This design was run with a modified .lib file in place of the original IHP SG13G2 PDK's. Gate delays, capacitances and power were changed (see the excerpt below), so these are not the results of the original IHP SG13G2. The PDK's .lef, .gds and wire RC files are unchanged.

--- src/rtl/seq_pattern_pkg.sv ---
// ---------------------------------------------------------------------------
// seq_pattern_pkg
// Shared definitions for the serial bit-pattern transmitter slice.
//   state_t : transmitter FSM states (IDLE, SEND, GAP, DONE)
//   PAT_W   : default maximum pattern length in bits
//   LEN_W   : default width of the length field (must be able to hold PAT_W)
//   REP_W   : default width of the repetition count field
//   GAP_W   : default width of the inter-repeat gap field
// ---------------------------------------------------------------------------
package seq_pattern_pkg;

   localparam int PAT_W = 8;
   localparam int LEN_W = 4;
   localparam int REP_W = 4;
   localparam int GAP_W = 4;

   // Transmitter states: waiting for a request, shifting pattern bits,
   // idling between repetitions, and the one-cycle completion state.
   typedef enum logic [1:0] {
      IDLE = 2'd0,
      SEND = 2'd1,
      GAP  = 2'd2,
      DONE = 2'd3
   } state_t;

endpackage

--- src/rtl/seq_pattern_tx_if.sv ---
// ---------------------------------------------------------------------------
// seq_pattern_tx_if
// Request/response and serial-stream bundle of the pattern transmitter.
//   start     : request strobe (master -> slave)
//   pat       : pattern, bits [len-1:0] are sent MSB-first (master -> slave)
//   len       : bits per repetition (master -> slave)
//   reps      : number of repetitions (master -> slave)
//   gap       : idle cycles between repetitions (master -> slave)
//   ready     : transmitter idle and able to accept start (slave -> master)
//   busy      : request in progress, through the done cycle (slave -> master)
//   done      : one-cycle completion pulse (slave -> master)
//   ser_out   : serial data bit (slave -> master)
//   ser_valid : ser_out carries a pattern bit (slave -> master)
// The master modport is the requester / stream consumer; the slave modport
// is the transmitter itself.
// ---------------------------------------------------------------------------
interface seq_pattern_tx_if #(
   parameter int PAT_W = seq_pattern_pkg::PAT_W,
   parameter int LEN_W = seq_pattern_pkg::LEN_W,
   parameter int REP_W = seq_pattern_pkg::REP_W,
   parameter int GAP_W = seq_pattern_pkg::GAP_W
) ();
   import seq_pattern_pkg::*;

   logic             start;
   logic [PAT_W-1:0] pat;
   logic [LEN_W-1:0] len;
   logic [REP_W-1:0] reps;
   logic [GAP_W-1:0] gap;
   logic             ready;
   logic             busy;
   logic             done;
   logic             ser_out;
   logic             ser_valid;

   modport master (
      output start, pat, len, reps, gap,
      input  ready, busy, done, ser_out, ser_valid
   );

   modport slave (
      input  start, pat, len, reps, gap,
      output ready, busy, done, ser_out, ser_valid
   );

endinterface

--- src/rtl/seq_pattern_piso.sv ---
// ---------------------------------------------------------------------------
// seq_pattern_piso
// Parallel-in, serial-out shift register, MSB first.
//   clk       : clock, rising edge
//   rst       : synchronous active-high reset, clears the register
//   load      : load load_data (takes priority over shift)
//   shift     : shift left by one, filling with zero
//   load_data : pattern already aligned so its first bit sits in the MSB
//   ser_bit   : current bit (register MSB)
// Because zeros are shifted in and the loaded pattern has zeros below its
// valid bits, the register drains to all-zero after the last valid bit.
// The transmitter relies on that so the serial line idles low for free.
// ---------------------------------------------------------------------------
module seq_pattern_piso #(
   parameter int PAT_W = 8
) (
   input  logic             clk,
   input  logic             rst,
   input  logic             load,
   input  logic             shift,
   input  logic [PAT_W-1:0] load_data,
   output logic             ser_bit
);

   logic [PAT_W-1:0] shift_reg;

   // Shift register: reset clears, load replaces the contents, shift moves
   // the next bit into the MSB position.
   always_ff @(posedge clk) begin
      if (rst) begin
         shift_reg <= '0;
      end else if (load) begin
         shift_reg <= load_data;
      end else if (shift) begin
         shift_reg <= shift_reg << 1;
      end
   end

   assign ser_bit = shift_reg[PAT_W-1];

endmodule

--- src/rtl/seq_pattern_tx.sv ---
// ---------------------------------------------------------------------------
// seq_pattern_tx
// Serial bit-pattern transmitter. Accepts a pattern, length, repetition count
// and gap, then sends bits [len-1:0] MSB-first, one per clock, repeating the
// pattern reps times with gap idle cycles between repetitions.
//   clk : clock, rising edge
//   rst : synchronous active-high reset; aborts any transfer without done
//   bus : seq_pattern_tx_if slave modport
//         (start/pat/len/reps/gap in, ready/busy/done/ser_out/ser_valid out)
// All outputs come straight from flops. Zero length or zero repetitions
// complete immediately; lengths above PAT_W are clamped to PAT_W.
// ---------------------------------------------------------------------------
module seq_pattern_tx #(
   parameter int PAT_W = seq_pattern_pkg::PAT_W,
   parameter int LEN_W = seq_pattern_pkg::LEN_W,
   parameter int REP_W = seq_pattern_pkg::REP_W,
   parameter int GAP_W = seq_pattern_pkg::GAP_W
) (
   input  logic          clk,
   input  logic          rst,
   seq_pattern_tx_if.slave bus
);
   import seq_pattern_pkg::*;

   state_t           state_q, state_d;
   logic [LEN_W-1:0] bit_cnt_q, bit_cnt_d;
   logic [LEN_W-1:0] len_q, len_d;
   logic [REP_W-1:0] rep_cnt_q, rep_cnt_d;
   logic [GAP_W-1:0] gap_cnt_q, gap_cnt_d;
   logic [GAP_W-1:0] gap_q, gap_d;
   logic             ready_q, ready_d;
   logic             busy_q, busy_d;
   logic             done_q, done_d;
   logic             valid_q, valid_d;
   logic [LEN_W-1:0] len_clamped;
   logic [PAT_W-1:0] pat_q, pat_d;
   logic             piso_load;
   logic             piso_shift;
   logic [PAT_W-1:0] piso_data;
   logic             piso_bit;

   // Keep only bits [n-1:0] of the pattern and move them to the top of the
   // word, so that bit n-1 is the first one out of the shift register and
   // everything below the pattern is zero.
   function automatic logic [PAT_W-1:0] align_pattern(
      input logic [PAT_W-1:0] p,
      input logic [LEN_W-1:0] n
   );
      logic [PAT_W-1:0] mask;
      mask = ~({PAT_W{1'b1}} << n);
      return (p & mask) << (LEN_W'(PAT_W) - n);
   endfunction

   // Next-state and next-output logic. Outputs are computed for the state we
   // are about to enter, so that once registered they line up with it: the
   // first bit appears the cycle after start is accepted, and done appears
   // the cycle after the last bit. The bit counter holds the number of bits
   // still to send after the current one, the repetition counter the number
   // of repetitions still to start, and the gap counter the idle cycles left
   // after the current one; reaching zero is what triggers each transition.
   always_comb begin
      state_d     = state_q;
      bit_cnt_d   = bit_cnt_q;
      len_d       = len_q;
      rep_cnt_d   = rep_cnt_q;
      gap_cnt_d   = gap_cnt_q;
      gap_d       = gap_q;
      pat_d       = pat_q;
      ready_d     = 1'b0;
      busy_d      = 1'b1;
      done_d      = 1'b0;
      valid_d     = 1'b0;
      piso_load   = 1'b0;
      piso_shift  = 1'b0;
      piso_data   = pat_q;
      len_clamped = (bus.len > LEN_W'(PAT_W)) ? LEN_W'(PAT_W) : bus.len;

      unique case (state_q)
         IDLE: begin
            ready_d = 1'b1;
            busy_d  = 1'b0;
            if (bus.start) begin
               ready_d = 1'b0;
               busy_d  = 1'b1;
               if (len_clamped == '0 || bus.reps == '0) begin
                  state_d = DONE;
                  done_d  = 1'b1;
               end else begin
                  state_d   = SEND;
                  valid_d   = 1'b1;
                  len_d     = len_clamped;
                  bit_cnt_d = len_clamped - LEN_W'(1);
                  rep_cnt_d = bus.reps - REP_W'(1);
                  gap_d     = bus.gap;
                  pat_d     = align_pattern(bus.pat, len_clamped);
                  piso_data = align_pattern(bus.pat, len_clamped);
                  piso_load = 1'b1;
               end
            end
         end

         SEND: begin
            if (bit_cnt_q != '0) begin
               bit_cnt_d  = bit_cnt_q - LEN_W'(1);
               piso_shift = 1'b1;
               valid_d    = 1'b1;
            end else if (rep_cnt_q == '0) begin
               state_d    = DONE;
               done_d     = 1'b1;
               piso_shift = 1'b1;
            end else begin
               rep_cnt_d = rep_cnt_q - REP_W'(1);
               if (gap_q == '0) begin
                  bit_cnt_d = len_q - LEN_W'(1);
                  piso_load = 1'b1;
                  valid_d   = 1'b1;
               end else begin
                  state_d    = GAP;
                  gap_cnt_d  = gap_q - GAP_W'(1);
                  piso_shift = 1'b1;
               end
            end
         end

         GAP: begin
            if (gap_cnt_q == '0) begin
               state_d   = SEND;
               bit_cnt_d = len_q - LEN_W'(1);
               piso_load = 1'b1;
               valid_d   = 1'b1;
            end else begin
               gap_cnt_d = gap_cnt_q - GAP_W'(1);
            end
         end

         DONE: begin
            state_d = IDLE;
            ready_d = 1'b1;
            busy_d  = 1'b0;
         end

         default: begin
            state_d = IDLE;
            ready_d = 1'b1;
            busy_d  = 1'b0;
         end
      endcase
   end

   // State, counter, captured-request and output registers. Reset wins over
   // everything else, so a reset during a transfer drops straight back to
   // IDLE with no done pulse.
   always_ff @(posedge clk) begin
      if (rst) begin
         state_q   <= IDLE;
         bit_cnt_q <= '0;
         len_q     <= '0;
         rep_cnt_q <= '0;
         gap_cnt_q <= '0;
         gap_q     <= '0;
         pat_q     <= '0;
         ready_q   <= 1'b1;
         busy_q    <= 1'b0;
         done_q    <= 1'b0;
         valid_q   <= 1'b0;
      end else begin
         state_q   <= state_d;
         bit_cnt_q <= bit_cnt_d;
         len_q     <= len_d;
         rep_cnt_q <= rep_cnt_d;
         gap_cnt_q <= gap_cnt_d;
         gap_q     <= gap_d;
         pat_q     <= pat_d;
         ready_q   <= ready_d;
         busy_q    <= busy_d;
         done_q    <= done_d;
         valid_q   <= valid_d;
      end
   end

   // The shift register drains to zero after every repetition and is
   // cleared by reset, so its MSB can drive the serial line directly and is
   // low whenever ser_valid is low.
   seq_pattern_piso #(
      .PAT_W (PAT_W)
   ) u_piso (
      .clk       (clk),
      .rst       (rst),
      .load      (piso_load),
      .shift     (piso_shift),
      .load_data (piso_data),
      .ser_bit   (piso_bit)
   );

   assign bus.ready     = ready_q;
   assign bus.busy      = busy_q;
   assign bus.done      = done_q;
   assign bus.ser_valid = valid_q;
   assign bus.ser_out   = piso_bit;

endmodule

--- src/flat_wrapper.sv ---
// flat-port wrapper written by rule: the top's interface ports become plain ports
module seq_pattern_tx_flat import seq_pattern_pkg::*;
#(
   parameter int PAT_W = seq_pattern_pkg::PAT_W,
   parameter int LEN_W = seq_pattern_pkg::LEN_W,
   parameter int REP_W = seq_pattern_pkg::REP_W,
   parameter int GAP_W = seq_pattern_pkg::GAP_W
)
  (clk, rst, bus_start, bus_pat, bus_len, bus_reps, bus_gap, bus_ready, bus_busy, bus_done, bus_ser_out, bus_ser_valid);
  seq_pattern_tx_if #(.PAT_W(PAT_W), .LEN_W(LEN_W), .REP_W(REP_W), .GAP_W(GAP_W)) bus_i ();
  input  logic clk;
  input  logic rst;
  input wire logic [$bits(bus_i.start)-1:0] bus_start;
  input wire logic [$bits(bus_i.pat)-1:0] bus_pat;
  input wire logic [$bits(bus_i.len)-1:0] bus_len;
  input wire logic [$bits(bus_i.reps)-1:0] bus_reps;
  input wire logic [$bits(bus_i.gap)-1:0] bus_gap;
  output wire logic [$bits(bus_i.ready)-1:0] bus_ready;
  output wire logic [$bits(bus_i.busy)-1:0] bus_busy;
  output wire logic [$bits(bus_i.done)-1:0] bus_done;
  output wire logic [$bits(bus_i.ser_out)-1:0] bus_ser_out;
  output wire logic [$bits(bus_i.ser_valid)-1:0] bus_ser_valid;
  assign bus_i.start = bus_start;
  assign bus_i.pat = bus_pat;
  assign bus_i.len = bus_len;
  assign bus_i.reps = bus_reps;
  assign bus_i.gap = bus_gap;
  assign bus_ready = bus_i.ready;
  assign bus_busy = bus_i.busy;
  assign bus_done = bus_i.done;
  assign bus_ser_out = bus_i.ser_out;
  assign bus_ser_valid = bus_i.ser_valid;
  seq_pattern_tx #(.PAT_W(PAT_W), .LEN_W(LEN_W), .REP_W(REP_W), .GAP_W(GAP_W)) u_core (.clk(clk), .rst(rst), .bus(bus_i));
endmodule
--- config.mk ---
export PLATFORM = ihp-sg13g2
export DESIGN_NAME = seq_pattern_tx_flat
export DESIGN_NICKNAME = d
export VERILOG_FILES = /design/src/rtl/seq_pattern_pkg.sv /design/src/rtl/seq_pattern_tx_if.sv /design/src/rtl/seq_pattern_piso.sv /design/src/rtl/seq_pattern_tx.sv /design/src/flat_wrapper.sv
export SDC_FILE = /design/constraint.sdc
export NUM_CORES = 1
export LEC_CHECK = 0
export BUFFER_PORTS_ARGS = -buffer_cell sg13g2_buf_1
export CAP_MARGIN = 20
export CORE_MARGIN = 20
export CORE_UTILIZATION = 49
export DETAILED_ROUTE_END_ITERATION = 10
export LIB_FILES = /design/modified/sg13g2_stdcell_typ_1p20V_25C.lib
export PLACE_DENSITY = 0.69
export SLEW_MARGIN = 10
export SYNTH_ARGS = -nofsm -noshare
export SYNTH_HDL_FRONTEND = slang
export SYNTH_SLANG_ARGS = --single-unit
--- constraint.sdc ---
create_clock -name clk -period 1.4 [get_ports clk]
set_input_delay 0.28 -clock clk [delete_from_list [all_inputs] [get_ports clk]]
set_output_delay 0.28 -clock clk [all_outputs]
set_load 0.02 [all_outputs]
--- ihp-sg13g2_excerpts/config.mk ---
# From ihp-sg13g2/config.mk (excerpt)
# The design's config.mk overrides what is set with ?=.
export DONT_USE_CELLS += \
sg13g2_lgcp_1 \
sg13g2_sighold \
sg13g2_slgcp_1 \
sg13g2_dfrbp_2
export MIN_ROUTING_LAYER    ?= Metal2
export MAX_ROUTING_LAYER    ?= Metal5
--- ihp-sg13g2_excerpts/tech.lef ---
# From ihp-sg13g2/lef/sg13g2_tech.lef (excerpt)
LAYER Metal2
  TYPE ROUTING ;
  DIRECTION VERTICAL ;
  PITCH 0.48 ;
  WIDTH 0.20 ;
END Metal2
LAYER Metal3
  TYPE ROUTING ;
  DIRECTION HORIZONTAL ;
  PITCH 0.42 ;
  WIDTH 0.20 ;
END Metal3
LAYER Metal4
  TYPE ROUTING ;
  DIRECTION VERTICAL ;
  PITCH 0.48 ;
  WIDTH 0.20 ;
END Metal4
LAYER Metal5
  TYPE ROUTING ;
  DIRECTION HORIZONTAL ;
  PITCH 0.42 ;
  WIDTH 0.20 ;
END Metal5
# From ihp-sg13g2/lef/sg13g2_stdcell.lef (excerpt)
SITE CoreSite
  CLASS CORE ;
  SIZE 0.48 BY 3.78 ;
END CoreSite
--- ihp-sg13g2_excerpts/setRC.tcl ---
# From ihp-sg13g2/setRC.tcl (excerpt)
# kohm/um and pF/um, for estimates until the routed wires are extracted.
set_layer_rc -layer Metal2 -resistance 2.53519E-03 -capacitance 1.69121E-04
set_layer_rc -layer Metal3 -resistance 1.54329E-03 -capacitance 1.82832E-04
set_layer_rc -layer Metal4 -resistance 6.31424E-04 -capacitance 1.66454E-04
set_layer_rc -layer Metal5 -resistance 6.84051E-04 -capacitance 8.57431E-05
set_wire_rc -signal -resistance 2.07259E-03 -capacitance 1.73072E-04
set_wire_rc -clock -resistance 2.48603E-03 -capacitance 1.44812E-04
--- ihp-sg13g2_excerpts/modified/cells.lib ---
/* modified .lib: these are not the original PDK's values */
/* An excerpt, not the whole library; the values are the modified ones that the flow read. Cells:
   for some kinds of gate, the type with the most total area after synthesis of the first run. It
   also covers part of the worst setup path after layout of the first run. Delay tables are given
   for some arcs of that path, cut to the rows and columns near its slews and loads. Where several
   tables fit an arc's edges, the slowest sets its delay; tables that set no delay on this path are
   left out. Further tables are examples, with their first few index points only. Everything else is
   left out. */
/* /design/modified/sg13g2_stdcell_typ_1p20V_25C.lib (modified) */
library (sg13g2_stdcell_typ_1p20V_25C) {
  delay_model : table_lookup;
  capacitive_load_unit (1,pf);
  leakage_power_unit : "1pW";
  time_unit : "1ns";
  voltage_unit : "1V";
  nom_voltage : 1.2;
  power_lut_template (POWER_7x7ds1) {
    variable_1 : input_transition_time;
    variable_2 : total_output_net_capacitance;
  }
  lu_table_template (TIMING_DELAY_7x7ds1) {
    variable_1 : input_net_transition;
    variable_2 : total_output_net_capacitance;
  }
  power_lut_template (passive_POWER_7x1ds1) {
    variable_1 : input_transition_time;
  }
  cell (sg13g2_a21o_1) {
    area : 12.7008;
    pin (X) {
      direction : "output";
      function : "((A1*A2)+B1)";
      max_capacitance : 0.3;
      timing () {
        related_pin : "B1";
        timing_sense : positive_unate;
        timing_type : combinational;
        when : "(A1 * !A2)";
        cell_rise (TIMING_DELAY_7x7ds1) {
          index_1 ("0.0966, 0.174");
          index_2 ("0.001, 0.0234");
          values ( \
            "0.062603, 0.111454", \
            "0.077904, 0.128435" \
          );
        }
      }
    }
    pin (A1) {
      direction : "input";
      capacitance : 0.00342415;
      rise_capacitance : 0.00341457;
      fall_capacitance : 0.00343374;
    }
    pin (A2) {
      direction : "input";
      capacitance : 0.00353725;
      rise_capacitance : 0.00359275;
      fall_capacitance : 0.00348173;
    }
    pin (B1) {
      direction : "input";
      capacitance : 0.00331585;
      rise_capacitance : 0.00339691;
      fall_capacitance : 0.00323481;
    }
  }
  cell (sg13g2_a21oi_1) {
    area : 9.072;
    cell_leakage_power : 111.043;
    pin (Y) {
      direction : "output";
      function : "!((A1*A2)+B1)";
      max_capacitance : 0.3;
      internal_power () {
        related_pin : "B1";
        rise_power (POWER_7x7ds1) {
          index_1 ("0.0186, 0.0966");
          index_2 ("0.001, 0.0234, 0.039");
          values ( \
            "0.0024914, 0.00298849, 0.00294263", \
            "0.00242536, 0.00271201, 0.00276537" \
          );
        }
      }
    }
    pin (A1) {
      direction : "input";
      capacitance : 0.00379754;
      rise_capacitance : 0.00376226;
      fall_capacitance : 0.00383282;
    }
    pin (A2) {
      direction : "input";
      capacitance : 0.00384236;
      rise_capacitance : 0.00390073;
      fall_capacitance : 0.00378398;
    }
    pin (B1) {
      direction : "input";
      capacitance : 0.00362665;
      rise_capacitance : 0.00371549;
      fall_capacitance : 0.00353782;
    }
  }
  cell (sg13g2_and2_1) {
    area : 9.072;
    cell_leakage_power : 112.84;
    pin (X) {
      direction : "output";
      function : "(A*B)";
      max_capacitance : 0.3;
      timing () {
        related_pin : "A";
        timing_sense : positive_unate;
        timing_type : combinational;
        cell_rise (TIMING_DELAY_7x7ds1) {
          index_1 ("0.0186, 0.0966");
          index_2 ("0.001, 0.0234");
          values ( \
            "0.0510491, 0.104013", \
            "0.0758351, 0.129549" \
          );
        }
      }
    }
    pin (A) {
      direction : "input";
      capacitance : 0.00310192;
      rise_capacitance : 0.00310413;
      fall_capacitance : 0.0030997;
    }
    pin (B) {
      direction : "input";
      capacitance : 0.00309407;
      rise_capacitance : 0.00315919;
      fall_capacitance : 0.00302894;
    }
  }
  cell (sg13g2_buf_4) {
    area : 14.5152;
    pin (X) {
      direction : "output";
      function : "A";
      max_capacitance : 1.2;
      timing () {
        related_pin : "A";
        timing_sense : positive_unate;
        timing_type : combinational;
        cell_fall (TIMING_DELAY_7x7ds1) {
          index_1 ("0.0186, 0.0966, 0.174, 0.3294");
          index_2 ("0.001, 0.0936");
          values ( \
            "0.0780558, 0.158308", \
            "0.124806, 0.206319", \
            "0.155656, 0.239776", \
            "0.199555, 0.28973" \
          );
        }
      }
    }
    pin (A) {
      direction : "input";
      capacitance : 0.00518301;
      rise_capacitance : 0.00540288;
      fall_capacitance : 0.00496315;
    }
  }
  cell (sg13g2_buf_8) {
    area : 23.5872;
    cell_leakage_power : 803.52;
    pin (X) {
      direction : "output";
      function : "A";
      max_capacitance : 2.4;
    }
    pin (A) {
      direction : "input";
      capacitance : 0.0119921;
      rise_capacitance : 0.0121924;
      fall_capacitance : 0.0117918;
    }
  }
  cell (sg13g2_dfrbpq_1) {
    area : 48.9888;
    cell_leakage_power : 704.512;
    pin (Q) {
      direction : "output";
      function : "IQ";
      max_capacitance : 0.3;
      timing () {
        related_pin : "CLK";
        timing_sense : non_unate;
        timing_type : rising_edge;
        cell_fall (TIMING_DELAY_7x7ds1) {
          index_1 ("0.0186, 0.0966, 0.174");
          index_2 ("0.0234, 0.039");
          values ( \
            "0.181933, 0.212046", \
            "0.214762, 0.244995", \
            "0.236733, 0.266933" \
          );
        }
      }
    }
    pin (CLK) {
      direction : "input";
      capacitance : 0.00396064;
      rise_capacitance : 0.00424617;
      fall_capacitance : 0.00362752;
      internal_power () {
        rise_power (passive_POWER_7x1ds1) {
          index_1 ("0.0186, 0.0966, 0.174");
          values ( \
            "0.0151341, 0.0146049, 0.0146411" \
          );
        }
      }
    }
    pin (D) {
      direction : "input";
      capacitance : 0.00203006;
      rise_capacitance : 0.00201563;
      fall_capacitance : 0.0020445;
    }
    pin (RESET_B) {
      direction : "input";
      capacitance : 0.00727392;
      rise_capacitance : 0.00728812;
      fall_capacitance : 0.00726208;
    }
    ff (IQ,IQN) {
      clear : "RESET_B'";
      clocked_on : "CLK";
      next_state : "D";
    }
  }
  cell (sg13g2_inv_1) {
    area : 5.4432;
    cell_leakage_power : 47.8824;
    pin (Y) {
      direction : "output";
      function : "!(A)";
      max_capacitance : 0.3;
      timing () {
        related_pin : "A";
        timing_sense : negative_unate;
        timing_type : combinational;
        cell_rise (TIMING_DELAY_7x7ds1) {
          index_1 ("0.0186, 0.0966, 0.174");
          index_2 ("0.001, 0.0234, 0.039");
          values ( \
            "0.0176856, 0.0730113, 0.110198", \
            "0.0342567, 0.109546, 0.148214", \
            "0.042535, 0.138486, 0.181664" \
          );
        }
      }
    }
    pin (A) {
      direction : "input";
      capacitance : 0.0042725;
      rise_capacitance : 0.00434961;
      fall_capacitance : 0.00419541;
    }
  }
  cell (sg13g2_mux4_1) {
    area : 38.1024;
    cell_leakage_power : 348.731;
    pin (X) {
      direction : "output";
      function : "(A0*(!S0*!S1))+(A1*(S0*!S1))+(A2*(!S0*S1))+(A3*(S0*S1))";
      max_capacitance : 0.3;
      timing () {
        related_pin : "A0";
        timing_sense : positive_unate;
        timing_type : combinational;
        cell_rise (TIMING_DELAY_7x7ds1) {
          index_1 ("0.0186, 0.0966, 0.174");
          index_2 ("0.001, 0.0234");
          values ( \
            "0.152617, 0.241064", \
            "0.189195, 0.277792", \
            "0.219783, 0.309432" \
          );
        }
      }
    }
    pin (A0) {
      direction : "input";
      capacitance : 0.00322758;
      rise_capacitance : 0.00327802;
      fall_capacitance : 0.00317715;
    }
    pin (A1) {
      direction : "input";
      capacitance : 0.0032013;
      rise_capacitance : 0.00324864;
      fall_capacitance : 0.00315397;
    }
    pin (A2) {
      direction : "input";
      capacitance : 0.00322602;
      rise_capacitance : 0.00327445;
      fall_capacitance : 0.00317759;
    }
    pin (A3) {
      direction : "input";
      capacitance : 0.00329766;
      rise_capacitance : 0.00334473;
      fall_capacitance : 0.00325058;
    }
    pin (S0) {
      direction : "input";
      capacitance : 0.00956858;
      rise_capacitance : 0.0114036;
      fall_capacitance : 0.0077336;
    }
    pin (S1) {
      direction : "input";
      capacitance : 0.00582094;
      rise_capacitance : 0.00588503;
      fall_capacitance : 0.00575685;
    }
  }
  cell (sg13g2_nand2_1) {
    area : 7.2576;
    cell_leakage_power : 91.8075;
    pin (Y) {
      direction : "output";
      function : "!(A*B)";
      max_capacitance : 0.3;
      timing () {
        related_pin : "A";
        timing_sense : negative_unate;
        timing_type : combinational;
        cell_rise (TIMING_DELAY_7x7ds1) {
          index_1 ("0.0186, 0.0966, 0.174");
          index_2 ("0.001, 0.0234, 0.039");
          values ( \
            "0.0206734, 0.0790429, 0.118387", \
            "0.0397721, 0.117857, 0.158605", \
            "0.0493032, 0.14861, 0.194225" \
          );
        }
      }
    }
    pin (A) {
      direction : "input";
      capacitance : 0.00398258;
      rise_capacitance : 0.00404014;
      fall_capacitance : 0.00392502;
    }
    pin (B) {
      direction : "input";
      capacitance : 0.00410981;
      rise_capacitance : 0.00427252;
      fall_capacitance : 0.00394708;
    }
  }
  cell (sg13g2_nor2_1) {
    area : 7.2576;
    cell_leakage_power : 107.801;
    pin (Y) {
      direction : "output";
      function : "!(A+B)";
      max_capacitance : 0.3;
      internal_power () {
        related_pin : "B";
        rise_power (POWER_7x7ds1) {
          index_1 ("0.0186, 0.0966, 0.174");
          index_2 ("0.001, 0.0234");
          values ( \
            "0.00283408, 0.00336417", \
            "0.00272824, 0.0030428", \
            "0.00292375, 0.00301473" \
          );
        }
      }
    }
    pin (A) {
      direction : "input";
      capacitance : 0.00419614;
      rise_capacitance : 0.00415681;
      fall_capacitance : 0.00423547;
    }
    pin (B) {
      direction : "input";
      capacitance : 0.0040283;
      rise_capacitance : 0.00413002;
      fall_capacitance : 0.00392657;
    }
  }
  cell (sg13g2_nor4_1) {
    area : 10.8864;
    pin (Y) {
      direction : "output";
      function : "!(A+B+C+D)";
      max_capacitance : 0.3;
      timing () {
        related_pin : "A";
        timing_sense : negative_unate;
        timing_type : combinational;
        cell_rise (TIMING_DELAY_7x7ds1) {
          index_1 ("0.0186, 0.0966");
          index_2 ("0.001, 0.0234");
          values ( \
            "0.081109, 0.267821", \
            "0.0988127, 0.286071" \
          );
        }
      }
    }
    pin (A) {
      direction : "input";
      capacitance : 0.00412171;
      rise_capacitance : 0.00407431;
      fall_capacitance : 0.0041691;
    }
    pin (B) {
      direction : "input";
      capacitance : 0.00414414;
      rise_capacitance : 0.00413154;
      fall_capacitance : 0.00415673;
    }
    pin (C) {
      direction : "input";
      capacitance : 0.00410182;
      rise_capacitance : 0.00412091;
      fall_capacitance : 0.0040827;
    }
    pin (D) {
      direction : "input";
      capacitance : 0.00390897;
      rise_capacitance : 0.00403575;
      fall_capacitance : 0.00378221;
    }
  }
  cell (sg13g2_o21ai_1) {
    area : 9.072;
    cell_leakage_power : 106.378;
    pin (Y) {
      direction : "output";
      function : "!((A1+A2)*B1)";
      max_capacitance : 0.3;
      timing () {
        related_pin : "A2";
        timing_sense : negative_unate;
        timing_type : combinational;
        cell_fall (TIMING_DELAY_7x7ds1) {
          index_1 ("0.0186, 0.0966, 0.174");
          index_2 ("0.001, 0.0234, 0.039");
          values ( \
            "0.033424, 0.113622, 0.168181", \
            "0.0531808, 0.14343, 0.198693", \
            "0.0639806, 0.168004, 0.225887" \
          );
        }
      }
    }
    pin (A1) {
      direction : "input";
      capacitance : 0.00421444;
      rise_capacitance : 0.00433023;
      fall_capacitance : 0.00409865;
    }
    pin (A2) {
      direction : "input";
      capacitance : 0.00417575;
      rise_capacitance : 0.00440942;
      fall_capacitance : 0.00394207;
    }
    pin (B1) {
      direction : "input";
      capacitance : 0.00401204;
      rise_capacitance : 0.00412453;
      fall_capacitance : 0.00389955;
    }
  }
  cell (sg13g2_or3_1) {
    area : 12.7008;
    cell_leakage_power : 76.8115;
    pin (X) {
      direction : "output";
      function : "(A+B+C)";
      max_capacitance : 0.3;
    }
    pin (A) {
      direction : "input";
      capacitance : 0.00363192;
      rise_capacitance : 0.00364673;
      fall_capacitance : 0.00361712;
    }
    pin (B) {
      direction : "input";
      capacitance : 0.00353868;
      rise_capacitance : 0.00359013;
      fall_capacitance : 0.00348723;
    }
    pin (C) {
      direction : "input";
      capacitance : 0.00336431;
      rise_capacitance : 0.00349915;
      fall_capacitance : 0.00322949;
    }
  }
  cell (sg13g2_or4_1) {
    area : 14.5152;
    pin (X) {
      direction : "output";
      function : "(A+B+C+D)";
      max_capacitance : 0.3;
      timing () {
        related_pin : "D";
        timing_sense : positive_unate;
        timing_type : combinational;
        cell_fall (TIMING_DELAY_7x7ds1) {
          index_1 ("0.0966, 0.174");
          index_2 ("0.0234, 0.039");
          values ( \
            "0.294236, 0.342395", \
            "0.322507, 0.371019" \
          );
        }
      }
    }
    pin (A) {
      direction : "input";
      capacitance : 0.00362299;
      rise_capacitance : 0.00364143;
      fall_capacitance : 0.00360455;
    }
    pin (B) {
      direction : "input";
      capacitance : 0.00349601;
      rise_capacitance : 0.00354515;
      fall_capacitance : 0.00344688;
    }
    pin (C) {
      direction : "input";
      capacitance : 0.00345015;
      rise_capacitance : 0.00352152;
      fall_capacitance : 0.00337879;
    }
    pin (D) {
      direction : "input";
      capacitance : 0.00333521;
      rise_capacitance : 0.0034812;
      fall_capacitance : 0.00318921;
    }
  }
  cell (sg13g2_tiehi) {
    area : 7.2576;
    cell_leakage_power : 40.0656;
    pin (L_HI) {
      direction : "output";
      function : "1";
    }
  }
  cell (sg13g2_xnor2_1) {
    area : 14.5152;
    cell_leakage_power : 167.5;
    pin (Y) {
      direction : "output";
      function : "!(A^B)";
      max_capacitance : 0.3;
      timing () {
        related_pin : "A";
        timing_sense : non_unate;
        timing_type : combinational;
        cell_rise (TIMING_DELAY_7x7ds1) {
          index_1 ("0.0186, 0.0966");
          index_2 ("0.001, 0.0234");
          values ( \
            "0.0473246, 0.162181", \
            "0.0712859, 0.190167" \
          );
        }
      }
    }
    pin (A) {
      direction : "input";
      capacitance : 0.00584666;
      rise_capacitance : 0.00588118;
      fall_capacitance : 0.00581214;
    }
    pin (B) {
      direction : "input";
      capacitance : 0.00529184;
      rise_capacitance : 0.00531399;
      fall_capacitance : 0.00526969;
    }
  }
}
Results with the modified .lib:
# --- The excerpt's cells in the synthesized netlist of the first run ---
synth_cell_usage:
  columns: ["cell", "count", "area_um2"]
  rows:
  - ["dfrbpq_1", 42, 2057.5]
  - ["a21oi_1", 39, 353.8]
  - ["nor2_1", 38, 275.8]
  - ["o21ai_1", 27, 244.9]
  - ["nand2_1", 31, 225.0]
  - ["nor4_1", 8, 87.1]
  - ["a21o_1", 6, 76.2]
  - ["mux4_1", 2, 76.2]
  - ["buf_8", 3, 70.8]
  - ["inv_1", 13, 70.8]
  - ["xnor2_1", 4, 58.1]
  - ["and2_1", 6, 54.4]
  - ["or3_1", 3, 38.1]
  - ["buf_4", 2, 29.0]
  - ["or4_1", 2, 29.0]
  - ["tiehi", 1, 7.3]
  - ["other types (16)", 101, 1070.1]
  - ["all cells", 328, 4824.1]

# --- Cell delays on the worst setup path of the routed design of the first run ---
# Extracted parasitics: loads include the wires, and delays are computed at the effective capacitance, not at the whole load.
layout_launch:
  kind: "register to register"
  launch_clk_at_ns: 0.3237
layout_path_arcs:
  columns: ["cell", "pins", "edge_in_out", "wire_delay_in_ns", "in_slew_ns", "fanout", "load_cap_pF", "cell_delay_ns"]
  rows:
  - ["dfrbpq_1", "CLK to Q", "rise to fall", 0.0000, 0.0721, 7, 0.0330, 0.2228]
  - ["or2_1", "B to X", "fall to fall", 0.0005, 0.0928, 4, 0.0250, 0.2153]
  - ["or4_1", "D to X", "fall to fall", 0.0003, 0.1043, 5, 0.0261, 0.3053]
  - ["buf_4", "A to X", "fall to fall", 0.0003, 0.1296, 8, 0.0387, 0.1713]
  - ["nor4_1", "A to Y", "fall to rise", 0.0005, 0.0573, 1, 0.0054, 0.1268]
  - ["a21o_1", "B1 to X", "rise to rise", 0.0000, 0.1067, 2, 0.0117, 0.0880]
  - ["o21ai_1", "A2 to Y", "rise to fall", 0.0001, 0.0435, 1, 0.0046, 0.0531]
  - ["a21oi_1", "A1 to Y", "fall to rise", 0.0000, 0.0408, 1, 0.0033, 0.0488]
layout_path_end:
  arrival_ns: 1.5568
  t_required_ns: 1.6183
  path_slack_ns: 0.0614

Results with the modified .lib:
==> results.json, run 1 <==
{
  "drt-pass1-iter-count": 4,
  "arrival_ns": 1.56,
  "drv_fanout": 0,
  "die_area_um2": 19380,
  "synthTopCellsByArea": "dfrbpq_1 (43%), a21oi_1 (7.3%), nor2_1 (5.7%), o21ai_1 (5.1%), nand2_1 (4.7%)",
  "vdd_drop_max_mv": 7.262,
  "rsz0062_at_grt": "yes",
  "netlist_instances": 328,
  "final_util_pct": 61.77,
  "p_leak_nw": 195.8,
  "grt_max_degree": 9,
  "yosys.cell_types.count": 32,
  "clk_pin_slew_worst_paths_ns": 0.07,
  "fp.dieW_um": 139.2,
  "cts_buffer_depth": 2,
  "grt_pass1_vias": 2659,
  "endpoint_kind": "flop",
  "finalHoldViolations": 0,
  "tns_ns": 0,
  "core_area_um2": 9344,
  "critical-path-max-stage-delay_ns": 0.31,
  "track_usage_pct": 6.786,
  "tightest_slew_ns": 0.2923,
  "syn_area_per_cell_um2": 14.71,
  "worstHoldPathType": "in2reg",
  "post_drt_wl_per_cell_um": 20.47,
  "relSlewSlack_pct": 88.34,
  "synth_top_area_share_pct": 42.65,
  "finClkSkew_ns": 0.009841,
  "ys_seq_area_share_pct": 42.65,
  "antenna_cells": 0,
  "io-pin-count": 28,
  "post-place-ws_ns": -0.08060,
  "initial_core_util_pct": 51.63,
  "tritoncts.num_buffers": 9,
  "grt_overflow": 0,
  "yosysTopAreaCell": "dfrbpq_1",
  "cp-start-kind": "flop",
  "synth-seq-cells": 42,
  "vias": 2644,
  "synth_mux_area_share_pct": 1.956,
  "fillers": 541,
  "finalCriticalPeriod_ns": 1.339,
  "vias_per_cell": 5.876,
  "gp_congestion": 0.4810,
  "row_count": 25,
  "io_buffers": 27,
  "synth-simple-area-share_pct": 28.17,
  "synthesis.area_um2": 4824,
  "antenna_found_initial": 0,
  "cts_tree": "built",
  "synth_comb_area_leader": "simple AND/OR/NAND/NOR gates",
  "final_common_cell": "buf_1",
  "crit_fanout": 8,
  "ant_nets": 0,
  "layout-drive-gt1-share_pct": 5.556,
  "clkSinkCount": 42,
  "layout.nets": 469,
  "wl_mm": 9.210,
  "grt_pass1_wl_mm": 15.39,
  "crit_chain": "or2_1 -> or4_1 -> buf_4 -> nor4_1 -> a21o_1 -> o21ai_1 -> a21oi_1",
  "cts_hold_buf": 0,
  "worstSetupPathType": "reg2reg",
  "critical_path_required_ns": 1.62,
  "cap_violations": 0,
  "synth-xor-area-share_pct": 1.805,
  "fin_crit_sh_pct": 95.61,
  "maxSlewViolCount": 0,
  "layout_common_cells": "buf_1 (73), dfrbpq_1 (42), tiehi (42)",
  "fmax_ghz": 0.7471,
  "layout_setup_ws_ns": 0.06143,
  "status": "finished clean",
  "worstSkewPairLatency_ns": 0.32,
  "syn_to_final_growth_pct": 19.63,
  "finalPower_mw": 5.156,
  "drc": 0,
  "first_iter_violations": 162,
  "dpl.hpwl_mm": 7.433,
  "powerDensity_nw_per_um2": 893.3,
  "synth_warnings": 1,
  "setup_violations": 0,
  "htree_num_levels": 3,
  "fp.dieH_um": 139.2,
  "synth_compound_area_share_pct": 19.55,
  "cp_slowest_cell": "or4_1",
  "clockRootBuffer": "buf_4",
  "tap-cell-count": 0
}
-- where the power goes --
group	total (mW)	switching, mW	internal, mW
logic	1.68	1.02	0.653
clock network	0.565	0.362	0.203
registers	2.91	0.164	2.75
-- cells in the mapped netlist --
cell,number
and4_1,1
a221oi_1,11
xnor2_1,4
a22oi_1,10
inv_1,13
a21o_1,6
buf_1,7
nand2b_1,14
buf_4,2
nand3b_1,4
nor3_1,17
nor2b_1,12
nand2_1,31
or4_1,2
nor4_2,3
o21ai_1,27
a21oi_1,39
nor2_1,38
dfrbpq_1,42
nor4_1,8
and2_1,6
nand3_1,5
mux2_1,1
nand4_1,2
tiehi,1
buf_8,3
buf_2,6
and3_1,2
or2_1,4
mux4_1,2
or3_1,3
xor2_1,2
-- repair_timing --
item                                    CTS  global route
setup buffers                             0             2
endpoints found under the setup margin    0             1
gates resized for setup                   0             2
endpoints found under the hold margin     0             0
-- per-stage QoR --
step	instances	cell area, um^2	hold WS [ns]
final	450	5772	0.1190
after global routing	450	5772	0.09879
after CTS	448	5735	0.1039
after detailed placement	433	5572	0.2550
after global placement	433	5572	0.2545
after floorplan	369	5122	0.2378
-- cells by family (layout without fill, tap and decap cells) --
family                    count (synthesis)  after routing
AOI/OAI and AO/OA                        93             93
other                                     1             42
muxes                                     3              3
buffers and inverters                    31            112
DFF                                      42             42
and+or+nand+nor                         152            152
xor gates and xnor gates                  6              6
-- cell type report --
cell class	instances	area (um^2)	share of cell area, %
Timing Repair Buffer	84	669.5	11.60
Clock buffer	9	130.6	2.263
Multi-Input combinational cell	254	2506	43.41
Sequential cell	42	2058	35.65
Tie cell	42	304.8	5.281
Inverter	13	70.76	1.226
Clock inverter	6	32.66	0.5659
-- path summary, 6_finish.rpt --
path / start / endpoint / slack, ns / cells after the start
setup / recovery: u_core.state_q[1]$_SDFFE_PP0P_ / u_core.u_piso.shift_reg[1]$_SDFFE_PP0P_ / 0.06 / 7
hold reg to reg: u_core.u_piso.shift_reg[2]$_SDFFE_PP0P_ / u_core.u_piso.shift_reg[2]$_SDFFE_PP0P_ / 0.27 / 2
hold / removal: bus_gap[1] / u_core.gap_q[1]$_SDFFE_PP0P_ / 0.12 / 3
setup reg to reg: u_core.state_q[1]$_SDFFE_PP0P_ / u_core.u_piso.shift_reg[1]$_SDFFE_PP0P_ / 0.06 / 7
-- critical path: cells and delay by family, from the launching register on --
kind / cells / cell delay (ns)
flip-flops: 1 / 0.22
AND/OR/NAND/NOR: 3 / 0.66
buffers and inverters: 1 / 0.17
AO/OA/AOI/OAI: 3 / 0.19
-- metal layers --
metal | GRT usage (%) | wire (um) | vias up
Metal3 | 10.40 | 3900 | 71
Metal4 | 0.07215 | 316 | 6
Metal1 | - | - | 1397
Metal5 | 0 | 19 | -
Metal2 | 17.58 | 4973 | 1170
Note: power is estimated with default switching activity, not from simulation.
==> inputs of run 2 (changes only) <==
==> constraint.sdc (replaced) <==
create_clock -name clk -period 1.4 [get_ports clk]
set_input_delay 0.14 -clock clk [delete_from_list [all_inputs] [get_ports clk]]
set_output_delay 0.14 -clock clk [all_outputs]
set_load 0.005 [all_outputs]
Results with the modified .lib:
==> run 2 against run 1 <==
- register-to-register slack barely moved
- power fell by 1.3%
- final cell count fell by 1.6%
- setup slack got worse by 0.014 ns
- sequential power barely moved
- sequential cell count did not move
- worst hold slack got worse by 0.073 ns
==> results.json, run 2 (synthesized netlist as in run 1, its figures left out) <==
{
  "stdcell_area_um2": 5752,
  "crit_buf_inv": 1,
  "dpl.hpwl_mm": 7.246,
  "fin_cells": 443,
  "critical_path_required_ns": 1.63,
  "io-pin-count": 28,
  "row_count": 25,
  "finalHoldViolations": 0,
  "cp_slowest_cell": "or4_1",
  "worstSkewPairLatency_ns": 0.33,
  "layout-drive-gt1-share_pct": 4.966,
  "ant_nets": 0,
  "arrival_ns": 1.59,
  "clockRootBuffer": "buf_4",
  "grt_overflow": 0,
  "cap_violations": 0,
  "cp-start-kind": "flop",
  "finalCriticalPeriod_ns": 1.353,
  "critical-path-max-stage-delay_ns": 0.37,
  "io_buffers": 27,
  "finClkSkew_ns": 0.01016,
  "initial_core_util_pct": 51.63,
  "setup_violations": 0,
  "placedCellCount": 422,
  "final_common_cell": "buf_1",
  "track_usage_pct": 6.796,
  "fmax_ghz": 0.7394,
  "first_iter_violations": 180,
  "syn_to_final_growth_pct": 19.22,
  "fillers": 527,
  "vias_per_cell": 5.853,
  "drc": 0,
  "relSlewSlack_pct": 84.95,
  "crit_family": "simple AND/OR/NAND/NOR gates",
  "clk_pin_slew_worst_paths_ns": 0.07,
  "grt_max_degree": 9,
  "gp_congestion": 0.4802,
  "drt-pass1-iter-count": 4,
  "grt_pass1_wl_mm": 15.20,
  "worstHoldPathType": "in2reg",
  "die_area_um2": 19380,
  "tap-cell-count": 0,
  "crit_chain": "or2_2 -> or4_1 -> buf_1 -> nand2_1 -> nand3_1 -> a21oi_1 -> a21o_1",
  "tritoncts.num_buffers": 9,
  "p_leak_nw": 198.9,
  "core_area_um2": 9344,
  "tightest_slew_ns": 0.3773,
  "layout.nets": 462,
  "dpl-instance-area_um2": 5470,
  "post_drt_wl_per_cell_um": 21.01,
  "grt_pass1_vias": 2600,
  "endpoint_kind": "flop",
  "vias": 2593,
  "antenna_cells": 0,
  "fp.dieW_um": 139.2,
  "layout_common_cells": "buf_1 (68), tiehi (42), dfrbpq_1 (40)",
  "htree_num_levels": 3,
  "cts_tree": "built",
  "drv_fanout": 0,
  "fin_crit_sh_pct": 96.61,
  "antenna_found_initial": 0,
  "maxSlewViolCount": 0,
  "vdd_drop_max_mv": 5.259,
  "crit_fanout": 7,
  "worstSetupPathType": "reg2reg",
  "powerDensity_nw_per_um2": 885.2,
  "wl_mm": 9.307,
  "status": "finished clean",
  "clkSinkCount": 42,
  "cts_buffer_depth": 2,
  "fp.dieH_um": 139.2
}
-- run 2: changes by cell type in the layout (fill, tap and decap cells not counted), moves of 2 or more --
cell / change
dlygate4sd3_1: +4
dfrbpq_1: -2
buf_2: -5
buf_1: -5
buf_4: -2
dfrbpq_2: +2
-- run 2: final cells by class --
cell class	count	area (um^2)	area share (%)
Sequential cell	42	2061	35.84
Clock inverter	6	32.66	0.5678
Timing Repair Buffer	77	647.7	11.26
Inverter	13	70.76	1.230
Multi-Input combinational cell	254	2504	43.53
Tie cell	42	304.8	5.300
Clock buffer	9	130.6	2.271
-- run 2: path summary, 6_finish.rpt --
path / endpoint / slack [ns] / from / depth (start not counted)
max reg2reg: u_core.u_piso.shift_reg[6]$_SDFFE_PP0P_ / 0.05 / u_core.state_q[1]$_SDFFE_PP0P_ / 7
min reg2reg: u_core.pat_q[6]$_SDFF_PP0_ / 0.27 / u_core.pat_q[6]$_SDFF_PP0_ / 2
max: u_core.u_piso.shift_reg[6]$_SDFFE_PP0P_ / 0.05 / u_core.state_q[1]$_SDFFE_PP0P_ / 7
min: u_core.bus.ready$_SDFF_PP1_ / 0.05 / bus_start / 2
-- run 2: layer usage --
| metal | global-route usage [%] | wire [um] | up-vias | share of wire, % |
|---|---|---|---|---|
| Metal3 | 10.38 | 3925 | 56 | 42 |
| Metal5 | 0 | 0 | - | 0 |
| Metal4 | 0 | 262 | 0 | 2.8 |
| Metal2 | 17.72 | 5119 | 1149 | 55 |
| Metal1 | - | - | 1388 | - |
-- run 2: worst reg2reg max path: cells and delay by family, from the launching register on --
kind	cells	stage delay, ns
compound gates	2	0.12
buf+inv	1	0.16
flops	1	0.20
simple gates	4	0.77
-- run 2: per-stage QoR --
step	utilization [%]	setup WS, ns	power (mW)	TNS (ns)	hold slack (ns)
after floorplan	-	0.2548	4.172	0	0.2292
after global placement	58.54	0.04000	4.488	0	0.2530
after detailed placement	58.54	0.03258	4.515	0	0.2595
after CTS	60.99	0.01169	5.077	0	0.02377
after global routing	61.55	-0.001494	5.328	-0.001940	0.02322
final	61.55	0.04748	5.091	0	0.04626
-- run 2: repair_timing --
action                                  CTS  global route
gates resized for setup                   0             7
hold buffers                              4             0
hold endpoints to repair                  4             0
setup buffers                             0             2
endpoints found under the setup margin    0             8
-- run 2: power by group --
group	internal, mW	total, mW	switching [mW]
combinational	0.617	1.61	0.992
sequential	2.76	2.91	0.157
clock	0.203	0.570	0.366
==> inputs of run 3 (changes only) <==
Settings changed: MAX_ROUTING_LAYER from default to Metal4.
Results with the modified .lib:
==> run 3 against run 2 <==
- clock skew about the same
- sequential power barely moved
- power about the same
- sequential cell count is the same
==> results.json, run 3 (synthesized netlist as in run 1, its figures left out) <==
{
  "worstSkewPairLatency_ns": 0.33,
  "tightest_slew_ns": 0.3689,
  "grt_pass1_vias": 2616,
  "grt_max_degree": 9,
  "cp-start-kind": "flop",
  "setup_violations": 0,
  "metal2_length_mm": 5.203,
  "startpoint": "u_core.state_q[1]$_SDFFE_PP0P_",
  "finalCriticalPeriod_ns": 1.351,
  "finalHoldViolations": 0,
  "gp_congestion": 0.5909,
  "p_leak_nw": 198.9,
  "drc": 0,
  "arrival_ns": 1.58,
  "finalPower_mw": 5.088,
  "io_buffers": 27,
  "htree_num_levels": 3,
  "final_util_pct": 61.55,
  "powerDensity_nw_per_um2": 884.6,
  "critical_path_required_ns": 1.63,
  "finClkSkew_ns": 0.01021,
  "fillers": 527,
  "crit_fanout": 7,
  "fp.dieH_um": 139.2,
  "stdcell_area_um2": 5752,
  "syn_to_final_growth_pct": 19.22,
  "status": "finished clean",
  "tritoncts.num_buffers": 9,
  "row_count": 25,
  "fin_crit_sh_pct": 96.50,
  "clk_pin_slew_worst_paths_ns": 0.07,
  "hold_path_startpoint": "bus_start",
  "wl_metal3_mm": 3.876,
  "cts_tree": "built",
  "vias": 2557,
  "endpoint_kind": "flop",
  "antenna_cells": 0,
  "drt-pass1-iter-count": 4,
  "cts_buffer_depth": 2,
  "grt_overflow": 0,
  "core_area_um2": 9344,
  "fp.dieW_um": 139.2,
  "initial_core_util_pct": 51.63,
  "worstHoldPathType": "in2reg",
  "antenna_found_initial": 0,
  "vias_per_cell": 5.772,
  "track_usage_pct": 9.461,
  "vdd_drop_max_mv": 5.255,
  "seqCellArea_um2": 2061,
  "tap-cell-count": 0,
  "grt_pass1_wl_mm": 15.24,
  "layout_common_cells": "buf_1 (68), tiehi (42), dfrbpq_1 (40)",
  "fmax_ghz": 0.7402,
  "drv_fanout": 0,
  "dpl.hpwl_mm": 7.246,
  "final_common_cell": "buf_1",
  "clockRootBuffer": "buf_4",
  "die_area_um2": 19380,
  "wl_mm": 9.295,
  "dpl-instance-area_um2": 5470,
  "io-pin-count": 28,
  "worstSetupPathType": "reg2reg",
  "layout.nets": 462,
  "layout-drive-gt1-share_pct": 4.966,
  "relSlewSlack_pct": 85.29,
  "rr_startpoint": "u_core.state_q[1]$_SDFFE_PP0P_",
  "first_iter_violations": 153,
  "multi_input_area_um2": 2504,
  "clkSinkCount": 42,
  "ant_nets": 0,
  "maxSlewViolCount": 0,
  "post_drt_wl_per_cell_um": 20.98,
  "route.metal4.wl_um": 215,
  "tns_ns": 0,
  "cap_violations": 0
}
## run 3: cell counts in the layout (fill, tap and decap cells not counted)
Identical to the previous run, type by type.
## run 3: what timing repair did
| action | CTS | global route |
|---|---|---|
| endpoints found under the setup margin | 0 | 8 |
| setup buffers | 0 | 2 |
| gates resized for setup | 0 | 7 |
| hold endpoints to repair | 4 | 0 |
| hold buffers | 4 | 0 |
## run 3: power by group
group	internal (mW)	switching (mW)	total, mW
Sequential	2.76	0.158	2.91
Clock	0.203	0.366	0.569
Combinational	0.617	0.989	1.61
## run 3: area by class of cell
| class | instances | share of cell area (%) |
|---|---|---|
| tie cells | 42 | 5.300 |
| clock inverters | 6 | 0.5678 |
| repair buffers | 77 | 11.26 |
| multi-input cells | 254 | 43.53 |
| flip-flops and latches | 42 | 35.84 |
| inverters | 13 | 1.230 |
| clock buffers | 9 | 2.271 |
## run 3: worst max-delay path, stage by stage (launching register included)
cell	delay (ns)
dfrbpq_2	0.20
or2_2	0.21
or4_1	0.37
buf_1	0.15
nand2_1	0.09
nand3_1	0.10
a21oi_1	0.07
a21o_1	0.05
## run 3: final timing paths
check                           slack, ns  cells past startpoint                                      end
worst max-delay path                 0.05                      7  u_core.u_piso.shift_reg[6]$_SDFFE_PP0P_
worst max register to register       0.05                      7  u_core.u_piso.shift_reg[6]$_SDFFE_PP0P_
worst min-delay path                 0.04                      2              u_core.bus.ready$_SDFF_PP1_
worst min register to register       0.27                      2               u_core.pat_q[6]$_SDFF_PP0_
## run 3: metrics by stage
step,cells,hold WS [ns],worst slack [ns]
after global placement,422,0.2530,0.04000
after detailed placement,422,0.2595,0.03258
after global routing,443,0.02322,-0.001493
after floorplan,369,0.2292,0.2548
after CTS,441,0.02377,0.01169
final,443,0.03951,0.04895
## run 3: per-layer routing
metal | vias to the layer above | share of wire [%] | GRT usage (%)
Metal1 | 1385 | - | -
Metal2 | 1131 | 56 | 17.70
Metal3 | 41 | 42 | 10.38
Metal4 | 0 | 2.3 | 0
Metal5 | - | 0 | -
